**src/rtl/lib_edge_evt_sched_v1_pkg.sv**
```systemverilog
// Shared definitions for the edge-event scheduler slice.
//   EVT_*_DEF : default channel count, channel-index width and counter width
//   rr_next   : round-robin pointer successor, wrapping N_CH-1 -> 0
package lib_edge_evt_sched_v1_pkg;

  localparam int unsigned EVT_N_CH_DEF  = 4;
  localparam int unsigned EVT_IDX_W_DEF = 2;
  localparam int unsigned EVT_CNT_W_DEF = 16;

  function automatic int unsigned rr_next(input int unsigned idx, input int unsigned n_ch);
    return (idx + 1 >= n_ch) ? 0 : idx + 1;
  endfunction

endpackage

```
**src/rtl/lib_edge_evt_sched_v1_posedge_flg.sv**
```systemverilog
// Rising-edge detector for one level input.
//   clk     : system clock
//   reset_n : asynchronous active-low reset
//   din     : level input
//   flg     : one-cycle pulse in the cycle after din is first sampled high.
//             The history register resets low, so an input already high out
//             of reset produces a pulse.
module lib_posedge_flg_v1
  import lib_edge_evt_sched_v1_pkg::*;
(
  input  logic clk,
  input  logic reset_n,
  input  logic din,
  output logic flg
);

  logic din_q;

  always_ff @(posedge clk or negedge reset_n) begin
    if (!reset_n) begin
      din_q <= 1'b0;
      flg   <= 1'b0;
    end else begin
      din_q <= din;
      flg   <= din & ~din_q;
    end
  end

endmodule

```
**src/rtl/lib_edge_evt_sched_v1.sv**
```systemverilog
// Per-channel rising-edge capture with round-robin serialisation onto a
// single valid/ready event port.
//   clk, reset_n : clock, asynchronous active-low reset
//   en_i         : 1 = detector pulses become pending events, 0 = dropped
//   clr_i        : synchronous clear of pending, overflow, slot, pointer, count
//   data_i       : N_CH level inputs
//   evt_valid    : output slot holds an event
//   evt_ch       : channel index of the presented event
//   evt_ready    : consumer accepts on evt_valid & evt_ready
//   ovf_o        : sticky per-channel overflow (event merged into pending)
//   evt_cnt_o    : wrapping count of accepted events
module lib_edge_evt_sched_v1
  import lib_edge_evt_sched_v1_pkg::*;
#(
  parameter int unsigned N_CH  = EVT_N_CH_DEF,
  parameter int unsigned IDX_W = EVT_IDX_W_DEF,
  parameter int unsigned CNT_W = EVT_CNT_W_DEF
) (
  input  logic             clk,
  input  logic             reset_n,
  input  logic             en_i,
  input  logic             clr_i,
  input  logic [N_CH-1:0]  data_i,
  output logic             evt_valid,
  output logic [IDX_W-1:0] evt_ch,
  input  logic             evt_ready,
  output logic [N_CH-1:0]  ovf_o,
  output logic [CNT_W-1:0] evt_cnt_o
);

  logic [N_CH-1:0]  flg;
  logic [N_CH-1:0]  pending;
  logic [N_CH-1:0]  set_vec;
  logic [N_CH-1:0]  load_mask;
  logic [IDX_W-1:0] rr_ptr;
  logic [IDX_W-1:0] winner;
  logic [IDX_W-1:0] win_hi;
  logic [IDX_W-1:0] win_lo;
  logic             found_hi;
  logic             found_lo;
  logic             slot_free;
  logic             any_pend;
  logic             load_slot;

  for (genvar g = 0; g < N_CH; g++) begin : g_det
    lib_posedge_flg_v1 u_det (
      .clk     (clk),
      .reset_n (reset_n),
      .din     (data_i[g]),
      .flg     (flg[g])
    );
  end

  // Rotating priority without a variable rotate: the lowest pending index at
  // or above rr_ptr wins; if none, the lowest pending index overall (wrap).
  always_comb begin
    found_hi = 1'b0;
    found_lo = 1'b0;
    win_hi   = '0;
    win_lo   = '0;
    for (int unsigned c = 0; c < N_CH; c++) begin
      if (pending[c] && (c >= 32'(rr_ptr)) && !found_hi) begin
        found_hi = 1'b1;
        win_hi   = IDX_W'(c);
      end
      if (pending[c] && !found_lo) begin
        found_lo = 1'b1;
        win_lo   = IDX_W'(c);
      end
    end
    winner = found_hi ? win_hi : win_lo;
  end

  always_comb begin
    slot_free = ~evt_valid | evt_ready;
    any_pend  = |pending;
    load_slot = slot_free & any_pend;
    set_vec   = flg & {N_CH{en_i}};
    load_mask = '0;
    if (load_slot) begin
      load_mask[winner] = 1'b1;
    end
  end

  always_ff @(posedge clk or negedge reset_n) begin
    if (!reset_n) begin
      pending   <= '0;
      ovf_o     <= '0;
      evt_valid <= 1'b0;
      evt_ch    <= '0;
      rr_ptr    <= '0;
      evt_cnt_o <= '0;
    end else if (clr_i) begin
      pending   <= '0;
      ovf_o     <= '0;
      evt_valid <= 1'b0;
      rr_ptr    <= '0;
      evt_cnt_o <= '0;
    end else begin
      // A new pulse on the channel being loaded re-arms it (set wins over
      // clear); a pulse on a channel still waiting merges and flags overflow.
      pending <= (pending & ~load_mask) | set_vec;
      ovf_o   <= ovf_o | (set_vec & pending & ~load_mask);
      if (slot_free) begin
        if (any_pend) begin
          evt_valid <= 1'b1;
          evt_ch    <= winner;
          rr_ptr    <= IDX_W'(rr_next(32'(winner), N_CH));
        end else begin
          evt_valid <= 1'b0;
        end
      end
      if (evt_valid && evt_ready) begin
        evt_cnt_o <= evt_cnt_o + CNT_W'(1);
      end
    end
  end

endmodule

```
**config.mk**
```make
export PLATFORM = asap7
export DESIGN_NAME = lib_edge_evt_sched_v1
export DESIGN_NICKNAME = d
export VERILOG_FILES = /design/src/rtl/lib_edge_evt_sched_v1_pkg.sv /design/src/rtl/lib_edge_evt_sched_v1_posedge_flg.sv /design/src/rtl/lib_edge_evt_sched_v1.sv
export SDC_FILE = /design/constraint.sdc
export NUM_CORES = 1
export LEC_CHECK = 0
export ABC_CLOCK_PERIOD_IN_PS = 350
export BUFFER_PORTS_ARGS = -buffer_cell BUFx2_ASAP7_75t_R
export CAP_MARGIN = 30
export CELL_PAD_IN_SITES_DETAIL_PLACEMENT = 1
export CELL_PAD_IN_SITES_GLOBAL_PLACEMENT = 1
export CORE_ASPECT_RATIO = 2
export CORE_MARGIN = 1.5
export CORE_UTILIZATION = 32
export CORNER = TC
export CTS_BUF_LIST = BUFx8_ASAP7_75t_R
export CTS_CLUSTER_DIAMETER = 5
export DETAILED_ROUTE_END_ITERATION = 10
export PLACE_DENSITY = 0.69
export REMOVE_ABC_BUFFERS = 1
export SETUP_SLACK_MARGIN = 10.0
export SYNTH_ARGS = -nofsm -noshare
export SYNTH_HDL_FRONTEND = slang
export SYNTH_SLANG_ARGS = --single-unit
export TNS_END_PERCENT = 1
```
**constraint.sdc**
```tcl
# times in ps, capacitances in fF
create_clock -name clk -period 350 [get_ports clk]
set_clock_uncertainty 15 [all_clocks]
set_input_delay 70 -clock clk [delete_from_list [all_inputs] [get_ports clk]]
set_output_delay 70 -clock clk [all_outputs]
set_load 1 [all_outputs]
```
Word-level counts from Yosys, hierarchy flattened
Cells that the tools add are included.

operators by class
  add/sub/neg operators = 2
  magnitude comparators = 6
  mux-type cells = 28
  bitwise logic cells = 19
  reduce and logical (&&, ||, !) cells = 23

operator list
  cell                     count
  $mux W16                 2
  $mux W2                  9
  $add A16 B1 Y16 const B  1
  $and A4 B4 Y4            4
  $mux W1                  13
  $mux W4                  3
  $logic_and A1 B1 Y1      11
  $or A4 B4 Y4             2
  $logic_not A1 Y1         6
  $not A1 Y1               6
  $reduce_bool A2 Y1       3
  $and A1 B1 Y1            5
  $ge A1 B2 Y1 const A     2
  $not A4 Y4               1
  $reduce_or A4 Y1         1
  $add A2 B1 Y3 const B    1
  $ge A3 B3 Y1 const B     1
  $lt A2 B3 Y1 const B     1
  $reduce_and A3 Y1        1
  $demux W1 S2             1
  $ge A2 B1 Y1 const B     1
  $ge A2 B2 Y1 const A     1
  $reduce_and A2 Y1        1
  $or A1 B1 Y1             1

word-level totals
  flip-flop bits (word level) = 37
  input port bits = 9
  output and inout bits = 23
  logic and storage cells = 92

Depth between registers and ports, before layout
Gate-level depths: netlist (run 1).

  depth in word-level cells = 22
  mapped depth = 6
  gate-level depth less buffers = 5

Modules after synthesis
A second synthesis (run 1) with hierarchy kept.

second synthesis, totals
  cells, all modules = 187
  area total of the unflattened synthesis = 27.338 µm²

modules (own cells, without submodules)
  module                 times used  cells each  area each (µm²)
  lib_edge_evt_sched_v1  1           167         23.372
  lib_posedge_flg_v1     4           5           0.991

Worst setup path after synthesis (run 1)
Ideal clock, no wire load.

  kind = reg-to-reg
  start point = reg evt_cnt_o[2]
  end point = reg evt_cnt_o[15]
  arrival = 266.6 ps
  required time = 316.5 ps
  setup slack = 49.9 ps
  cell stages (with the launch flop) = 7
  cell sequence = DFFASRHQNx1 > OR4x1 > OR5x1 > BUFx6f > OR5x1 > XNOR2x1 > AND2x4

between the ends
  cells in the longest elaborated chain, start to end = 3

ends and longest elaborated chain
  element                 line                          source
  from (decl)             lib_edge_evt_sched_v1.sv:28   output logic [CNT_W-1:0] evt_cnt_o
  from (signal assigned)  lib_edge_evt_sched_v1.sv:114  evt_cnt_o <= evt_cnt_o + CNT_W'(1);
  $add A16 B1 Y16         lib_edge_evt_sched_v1.sv:114
  $mux W16                lib_edge_evt_sched_v1.sv:113  if (evt_valid && evt_ready) begin
  $mux W16                lib_edge_evt_sched_v1.sv:93   end else if (clr_i) begin

Every way passes these cells. The select of a mux whose other input is x is not followed.
A chain may end at the register's enable or synchronous reset.

Worst setup path after layout (run 1)
  start point = reg evt_cnt_o[5]
  end point = reg evt_cnt_o[8]

The elaborated chain is that of the path after synthesis.

==> flow_summary.json, run 1 <==
{
  "cts_buffer_depth": 2,
  "die_area_um2": 154,
  "worst-endpoint-arrival_ps": 340,
  "postCtsSetupRepairBufs": 0,
  "die_w_um": 9.55,
  "cp.required_ps": 366,
  "swShare": 0.298,
  "p_leak_nw": 24.3,
  "crit_path_end_kind": "flip-flop",
  "yosys_warnings": 1,
  "fmaxAchievable_mhz": 3090,
  "period_needed_ps": 324,
  "synth-seq-area-share": 0.510,
  "insertion_delay_ps": 47,
  "drive_gt1_frac": 0.296,
  "hpwl_um": 416,
  "grt_pass1_vias": 1829,
  "worst_slew_pin_slew_ps": 168,
  "root_buffer": "BUFx8",
  "numPortBuffers": 31,
  "yosysMostFrequentCell": "DFFASRHQNx1",
  "start_util": 0.325,
  "avgSynthCellArea_um2": 0.152,
  "cpPeakStageDelay_ps": 71,
  "path_class": "reg2reg",
  "firstDrtPassIters": 2,
  "cts_tree": "built",
  "clk_pin_slew_ps": 15,
  "n_fill_cell": 545,
  "drv_cap": 0,
  "finalPower_mw": 0.244,
  "final.setup.tns_ps": 0,
  "core_region_area_um2": 84.7,
  "hold_class": "in2reg",
  "rsz0062_at_grt": "no",
  "grt_first_pass_wirelength_um": 870,
  "cellInternalPower_mw": 0.171,
  "cp_cell_sequence": "OR4x1 -> OR5x1 -> BUFx3 -> OR3x1 -> NAND2x1 -> AND3x1",
  "h-tree-depth": 2,
  "synth_fa_ha_area_frac": 0,
  "syn_to_final_growth_pct": 27.9,
  "synthDominantCellAreaShare": 0.510,
  "ys_ff_latch": 37,
  "power-per-cell-area_mw_per_mm2": 6950,
  "io_pins": 32,
  "detail-route-antenna-nets": 0,
  "routabilityCongestion": 0.494,
  "outcome": "finished clean",
  "multi_input_area_um2": 11.6,
  "relSlewSlack": 0.475,
  "cp_slowest_cell": "OR5x1",
  "num_antenna_cells": 0,
  "gr-total-overflow": 0,
  "synth_simple_gate_area_share": 0.226,
  "rows": 48,
  "drc": 0,
  "syn_inst": 181,
  "seqPwrFrac": 0.388,
  "switching_power_mw": 0.0729,
  "num_vias": 1759,
  "combinationalPowerShare": 0.158,
  "synth_compound_area_frac": 0.135,
  "dieHeight_um": 16.1,
  "cp_max_fo": 8,
  "drt-total-wl_um": 530,
  "crit_path_start_kind": "flip-flop",
  "cts_resized": 0,
  "synth_cell_types": 27,
  "synth_commonest_cells": "DFFASRHQNx1 (37), INVx1 (30), AND2x2 (14)",
  "finalHoldViolations": 0,
  "avgViaCountPerCell": 5.04,
  "grt_usage": 0.0457,
  "synth_top_cells_by_area": "DFFASRHQNx1 (51%), INVx1 (4.8%), AND2x2 (4.5%), XNOR2x2 (3.5%), OR3x1 (3.2%)",
  "syn-cell-area_um2": 27.5,
  "yosysTopAreaCell": "DFFASRHQNx1",
  "synthArstFlopShare": 1.00,
  "synth_comb_area_leader": "simple AND/OR/NAND/NOR gates",
  "synth_xor_area_frac": 0.0604,
  "clkSinkCount": 37,
  "setup_viol": 0,
  "postCtsHoldBufs": 0,
  "drt_first_iter_violations": 13,
  "drv_slew": 0,
  "seq_area_um2": 14.0,
  "wl_per_cell_um": 1.52,
  "peakVddDrop_v": 0.00176,
  "power_frac_clock": 0.454,
  "min_period_over_period": 0.926,
  "cts_made_buffers": 5,
  "nNetsFinal": 261,
  "synth_ff_type": "DFFASRHQNx1",
  "grt_max_degree": 38
}
[critical path, delay by kind of cell (launching register included)]
family | cells | cell delay (ps)
flops | 1 | 70
buf+inv | 1 | 34
simple gates | 5 | 188
[sequential cells by signal, summed over array words and instances, names as in the netlist]
name and flops:
g_det.u_det.flg 4, ovf_o 4, pending 4, rr_ptr 2
evt_ch 2, g_det.u_det.din_q 4, evt_cnt_o 16, evt_valid 1
[power groups by stage]
stage	sequential (mW)	clock (mW)	combinational (mW)
2_1_floorplan	0.0954	0	0.0272
3_3_place_gp	0.0965	0	0.0387
3_5_place_dp	0.0967	0	0.0391
4_1_cts	0.0949	0.114	0.0392
5_1_grt	0.0953	0.118	0.0413
6_report	0.0948	0.111	0.0386
[area by class of cell]
class	instances	share of cell area
Sequential cell	37	0.399
Multi-Input combinational cell	107	0.330
Tap cell	96	0.0796
Timing Repair Buffer	34	0.0717
Tie cell	37	0.0460
Inverter	30	0.0373
Clock buffer	7	0.0348
Clock inverter	1	0.00166
[routing by layer]
layer,routed length [um],track usage,part of all wire,vias up
M5,23,0.0227,0.043,0
M2,179,0.0836,0.34,983
M3,299,0.100,0.56,59
M6,0,0,0,0
M7,0,0,0,-
M1,-,-,-,695
M4,27,0.0140,0.051,22
[cells in the final DEF, fill, tap and decap left out, types with 7 or more instances in the layout]
cell         instances
OR2x2                8
DFFASRHQNx1         37
OR3x1               10
NOR2x1               7
BUFx8                7
BUFx2               31
AND3x1               9
TIEHIx1             37
AND2x2              14
AO21x1               9
INVx1               30
[path summary, 6_finish.rpt]
check                                    startpoint                        endpoint  slack, ps  cells after the start
setup / recovery           evt_cnt_o[5]$_DFFE_PN0P_        evt_cnt_o[8]$_DFFE_PN0P_         26                      6
min in group asynchronous                   reset_n       evt_cnt_o[15]$_DFFE_PN0P_         34                      1
hold reg to reg                  ovf_o[3]$_DFF_PN0_              ovf_o[3]$_DFF_PN0_         40                      1
max in group asynchronous                   reset_n            pending[3]$_DFF_PN0_        249                      1
hold / removal                            data_i[0]  g_det[0].u_det.din_q$_DFF_PN0_         10                      1
setup reg to reg           evt_cnt_o[5]$_DFFE_PN0P_        evt_cnt_o[8]$_DFFE_PN0P_         26                      6
[cells by family (layout without fill, tap and decap cells)]
logic type / Yosys count / after routing
AOI/OAI and AO/OA: 30 / 30
xor gates and xnor gates: 10 / 10
DFF: 37 / 37
and+or+nand+nor: 67 / 67
buffers and inverters: 36 / 72
other: 1 / 37
[through the flow]
| step | hold slack (ps) | std cells | utilization | area, um2 | setup WS [ps] |
|---|---|---|---|---|---|
| final | 9.81 | 349 | 0.415 | 35.2 | 26.0 |
| after global routing | 7.43 | 349 | 0.415 | 35.2 | 20.8 |
| after CTS | 8.42 | 349 | 0.415 | 35.2 | 27.5 |
| after detailed placement | 40.8 | 341 | 0.400 | 33.9 | 26.2 |
| after global placement | 40.6 | 341 | 0.400 | 33.9 | 29.1 |
| after floorplan | 33.8 | 211 | - | 28.6 | 34.1 |
Note: power is estimated with default switching activity, not from simulation.
==> inputs of run 2 (changes only) <==
==> constraint.sdc (replaced) <==
# times in ps, capacitances in fF
create_clock -name clk -period 350 [get_ports clk]
set_clock_uncertainty 15 [all_clocks]
set_input_delay 52.5 -clock clk [delete_from_list [all_inputs] [get_ports clk]]
set_output_delay 52.5 -clock clk [all_outputs]
set_load 1 [all_outputs]
==> run 2 against run 1 <==
  * Flip-flop and latch count stayed put
  * First-iteration DRC count grew 150%
  * Final cell count is 0.86% higher
  * Cell area grew 0.29%
  * Hold slack got worse by 0.53 ps
  * Critical endpoint unchanged
==> flow_summary.json, run 2 (synthesis gave the netlist of run 1 again) <==
{
  "grt_first_pass_wirelength_um": 900,
  "crit_path_end_kind": "flip-flop",
  "postCtsSetupRepairBufs": 0,
  "gr-total-overflow": 0,
  "drt_first_iter_violations": 32,
  "h-tree-depth": 2,
  "period_needed_ps": 320,
  "finalHoldViolations": 0,
  "hold_class": "in2reg",
  "cp_max_fo": 8,
  "cts_buffer_depth": 2,
  "drt-total-wl_um": 546,
  "grt_usage": 0.0466,
  "path_buf_inv": 1,
  "cpLargestDelayFamily": "simple AND/OR/NAND/NOR gates",
  "n_fill_cell": 563,
  "root_buffer": "BUFx8",
  "finalPower_mw": 0.235,
  "numPortBuffers": 31,
  "firstDrtPassIters": 2,
  "die_area_um2": 154,
  "rsz0062_at_grt": "no",
  "cts_resized": 0,
  "drv_cap": 0,
  "power-per-cell-area_mw_per_mm2": 6650,
  "drv_slew": 0,
  "relSlewSlack": 0.486,
  "dieHeight_um": 16.1,
  "cpPeakStageDelay_ps": 70,
  "routabilityCongestion": 0.485,
  "drc": 0,
  "rows": 48,
  "final.setup.tns_ps": 0,
  "path_class": "reg2reg",
  "clkSinkCount": 37,
  "postCtsHoldBufs": 4,
  "min_period_over_period": 0.914,
  "io_pins": 32,
  "num_antenna_cells": 0,
  "avgViaCountPerCell": 5.18,
  "holdWs_ps": 9.29,
  "die_w_um": 9.55,
  "largest_register_ffs": 16,
  "wl_per_cell_um": 1.55,
  "num_vias": 1822,
  "peakVddDrop_v": 0.00158,
  "nNetsFinal": 265,
  "final_cells": 352,
  "cts_made_buffers": 5,
  "clk_pin_slew_ps": 15,
  "core_region_area_um2": 84.7,
  "cp_slowest_cell": "OR5x1",
  "placed_cells_incl_taps": 341,
  "worst-endpoint-arrival_ps": 336,
  "hpwl_um": 417,
  "cts_tree": "built",
  "detail-route-antenna-nets": 0,
  "start_util": 0.325,
  "cp.required_ps": 366,
  "crit_path_start_kind": "flip-flop",
  "grt_max_degree": 38,
  "grt_pass1_vias": 1892,
  "worst_slew_pin_slew_ps": 164,
  "setup_viol": 0,
  "final_cell_mix": "DFFASRHQNx1 (37), TIEHIx1 (37), BUFx2 (35)",
  "drive_gt1_frac": 0.301,
  "p_leak_nw": 24.3,
  "insertion_delay_ps": 48,
  "cp_cell_sequence": "OR4x1 -> OR5x1 -> BUFx3 -> OR3x1 -> NAND2x1 -> AND3x1",
  "top_register": "evt_cnt_o",
  "syn_to_final_growth_pct": 28.3,
  "outcome": "finished clean",
  "fmaxAchievable_mhz": 3130
}
## run 2: changes by cell type in the layout (fill, tap and decap cells not counted), sizes merged
cell / change
BUF: +3
## run 2: final cells by class
cell class / instances / area, um2 / area share
flip-flops and latches: 37 / 14.0 / 0.398
multi-input cells: 107 / 11.6 / 0.329
repair buffers: 38 / 2.81 / 0.0798
well taps: 96 / 2.80 / 0.0794
tie cells: 37 / 1.62 / 0.0459
inverters: 30 / 1.31 / 0.0372
clock buffers: 6 / 1.05 / 0.0298
clock inverters: 1 / 0.0437 / 0.00124
## run 2: worst register-to-register path, stage delays in order, from the launching register on
cell and delay [ps]:
DFFASRHQNx1 68, OR4x1 42, OR5x1 70, BUFx3 35
OR3x1 35, NAND2x1 14, AND3x1 26
## run 2: path summary, 6_finish.rpt
| check | from | endpoint | slack, ps | cells past startpoint |
|---|---|---|---|---|
| setup / recovery | evt_cnt_o[5]$_DFFE_PN0P_ | evt_cnt_o[8]$_DFFE_PN0P_ | 30 | 6 |
| hold / removal | data_i[0] | g_det[0].u_det.din_q$_DFF_PN0_ | 9 | 2 |
| setup reg to reg | evt_cnt_o[5]$_DFFE_PN0P_ | evt_cnt_o[8]$_DFFE_PN0P_ | 30 | 6 |
| hold reg to reg | ovf_o[3]$_DFF_PN0_ | ovf_o[3]$_DFF_PN0_ | 41 | 1 |
| max in group asynchronous | reset_n | g_det[1].u_det.din_q$_DFF_PN0_ | 269 | 1 |
| min in group asynchronous | reset_n | evt_cnt_o[1]$_DFFE_PN0P_ | 19 | 1 |
## run 2: metrics by stage
stage	setup WS [ps]	instance area [um2]	utilization
after global routing	21.5	35.3	0.416
after global placement	32.3	33.9	0.400
after CTS	29.4	35.3	0.416
after floorplan	34.1	28.6	-
after detailed placement	27.5	33.9	0.400
final	30.1	35.3	0.416
## run 2: metal layers
layer	share of wire	vias up	GRT usage	wire length [um]
M4	0.057	22	0.0154	31
M6	0	0	0	0
M7	0	-	0	0
M2	0.34	1042	0.0818	187
M3	0.55	56	0.104	300
M1	-	702	-	-
M5	0.048	0	0.0230	26
## run 2: report_power, final
group | internal (mW) | switching [mW]
clock network | 0.0587 | 0.0419
registers | 0.0869 | 0.00783
logic | 0.0167 | 0.0227
total | 0.162 | 0.0724
==> inputs of run 3 (changes only) <==
--- a/config.mk
+++ b/config.mk
@@ -5,19 +5,19 @@
 export SDC_FILE = /design/constraint.sdc
 export NUM_CORES = 1
 export LEC_CHECK = 0
-export ABC_CLOCK_PERIOD_IN_PS = 350
+export ABC_CLOCK_PERIOD_IN_PS = 340
 export BUFFER_PORTS_ARGS = -buffer_cell BUFx2_ASAP7_75t_R
 export CAP_MARGIN = 30
 export CELL_PAD_IN_SITES_DETAIL_PLACEMENT = 1
 export CELL_PAD_IN_SITES_GLOBAL_PLACEMENT = 1
 export CORE_ASPECT_RATIO = 2
 export CORE_MARGIN = 1.5
-export CORE_UTILIZATION = 32
+export CORE_UTILIZATION = 45
 export CORNER = TC
 export CTS_BUF_LIST = BUFx8_ASAP7_75t_R
 export CTS_CLUSTER_DIAMETER = 5
 export DETAILED_ROUTE_END_ITERATION = 10
-export PLACE_DENSITY = 0.69
+export PLACE_DENSITY = 0.88
 export REMOVE_ABC_BUFFERS = 1
 export SETUP_SLACK_MARGIN = 10.0
 export SYNTH_ARGS = -nofsm -noshare
==> constraint.sdc (replaced) <==
# times in ps, capacitances in fF
create_clock -name clk -period 340 [get_ports clk]
set_clock_uncertainty 15 [all_clocks]
set_input_delay 51 -clock clk [delete_from_list [all_inputs] [get_ports clk]]
set_output_delay 51 -clock clk [all_outputs]
set_load 1 [all_outputs]
==> run 3 against run 2 <==
  * Flip-flop and latch count is the same
  * Via count shrank 0.60%
  * Critical path depth is the same
  * Count of clock-buffer cells in the layout shrank 1
  * Largest power group is now sequential cells
==> flow_summary.json, run 3 (synthesis gave the netlist of run 1 again) <==
{
  "final_cell_mix": "DFFASRHQNx1 (37), TIEHIx1 (37), BUFx2 (35)",
  "firstDrtPassIters": 2,
  "start_util": 0.462,
  "cts_tree": "built",
  "numPortBuffers": 31,
  "drive_gt1_frac": 0.296,
  "relSlewSlack": 0.502,
  "setup_viol": 0,
  "cpPeakStageDelay_ps": 72,
  "wl_per_cell_um": 1.52,
  "holdWs_ps": 8.33,
  "finalHoldViolations": 0,
  "outcome": "finished clean",
  "drv_cap": 0,
  "worst-endpoint-arrival_ps": 338,
  "num_antenna_cells": 0,
  "p_leak_nw": 24.2,
  "crit_path_start_kind": "flip-flop",
  "power-per-cell-area_mw_per_mm2": 6670,
  "path_class": "reg2reg",
  "drt_first_iter_violations": 31,
  "cp_cell_sequence": "OR4x1 -> OR5x1 -> BUFx3 -> OR3x1 -> NAND2x1 -> AND3x1",
  "drv_slew": 0,
  "path_buf_inv": 1,
  "grt_max_degree": 38,
  "syn_to_final_growth_pct": 26.2,
  "cts_made_buffers": 5,
  "top_register": "evt_cnt_o",
  "worst_slew_pin_slew_ps": 159,
  "final_util": 0.584,
  "period_needed_ps": 323,
  "clkSinkCount": 37,
  "io_pins": 32,
  "seq_area_um2": 14.0,
  "core_region_area_um2": 59.5,
  "final.setup.tns_ps": 0,
  "grt_usage": 0.0560,
  "n_fill_cell": 457,
  "avgViaCountPerCell": 5.37,
  "grt_first_pass_wirelength_um": 855,
  "cpLargestDelayFamily": "simple AND/OR/NAND/NOR gates",
  "drt-total-wl_um": 512,
  "die_w_um": 8.53,
  "hpwl_um": 407,
  "min_period_over_period": 0.950,
  "die_area_um2": 120,
  "multi_input_area_um2": 11.6,
  "grt_pass1_vias": 1891,
  "detail-route-antenna-nets": 0,
  "nNetsFinal": 265,
  "insertion_delay_ps": 47,
  "cp_slowest_cell": "OR5x1",
  "h-tree-depth": 2,
  "largest_register_ffs": 16,
  "dieHeight_um": 14.1,
  "clk_pin_slew_ps": 14,
  "hold_class": "in2reg",
  "drc": 0,
  "cts_buffer_depth": 2,
  "fmaxAchievable_mhz": 3100,
  "rows": 40,
  "crit_path_end_kind": "flip-flop",
  "cp.required_ps": 355,
  "cp_max_fo": 8,
  "peakVddDrop_v": 0.00426,
  "rsz0062_at_grt": "no",
  "num_vias": 1811,
  "gr-total-overflow": 0,
  "root_buffer": "BUFx8",
  "routabilityCongestion": 0.519
}
-- run 3: cell count changes in the layout (fill, tap and decap cells not counted) --
cell	change
INVx1	+2
BUFx8	-1
-- run 3: worst paths after layout --
check	start	end	slack, ps	cells past startpoint
worst max-delay path	evt_cnt_o[5]$_DFFE_PN0P_	evt_cnt_o[8]$_DFFE_PN0P_	17	6
min in group asynchronous	reset_n	g_det[1].u_det.flg$_DFF_PN0_	14	1
worst max register to register	evt_cnt_o[5]$_DFFE_PN0P_	evt_cnt_o[8]$_DFFE_PN0P_	17	6
max in group asynchronous	reset_n	evt_cnt_o[3]$_DFFE_PN0P_	262	1
worst min-delay path	data_i[2]	g_det[2].u_det.din_q$_DFF_PN0_	8	2
worst min register to register	ovf_o[3]$_DFF_PN0_	ovf_o[3]$_DFF_PN0_	42	1
-- run 3: cell type report --
class | count | area share
clock buffers | 5 | 0.0252
repair buffers | 38 | 0.0811
multi-input cells | 107 | 0.334
clock inverters | 3 | 0.00378
well taps | 80 | 0.0672
flip-flops and latches | 37 | 0.404
tie cells | 37 | 0.0466
inverters | 30 | 0.0378
-- run 3: power by group --
part	leakage, nW	switching (mW)	internal, mW
clock	1.27	0.0414	0.0516
combinational	17.3	0.0241	0.0175
sequential	5.59	0.00756	0.0895
total	24.2	0.0731	0.159
-- run 3: worst reg2reg max path: stages (launching register included) --
cell and delay, ps:
DFFASRHQNx1 69, OR4x1 42, OR5x1 72, BUFx3 35
OR3x1 34, NAND2x1 13, AND3x1 25
-- run 3: per-stage QoR --
step	total power, mW	area (um2)	cells	setup WS [ps]
3_3_place_gp	0.139	33.4	325	23.3
6_report	0.232	34.7	337	17.2
3_5_place_dp	0.140	33.4	325	17.2
4_1_cts	0.234	34.7	337	18.7
2_1_floorplan	0.126	28.6	211	24.1
5_1_grt	0.241	34.7	337	10.3
-- run 3: layer usage --
layer	wire (um)	vias to the layer above	GRT usage
M1	-	704	-
M2	168	1008	0.0996
M3	291	72	0.128
M4	32	27	0.0205
M5	19	0	0.0215
M6	0	0	0
M7	0	-	0
-- run 3: timing repair --
item | 4_1_cts | 5_1_grt
hold buffers | 4 | 0
gates resized for setup | 0 | 0
setup buffers | 0 | 0
endpoints found under the hold margin | 4 | 0
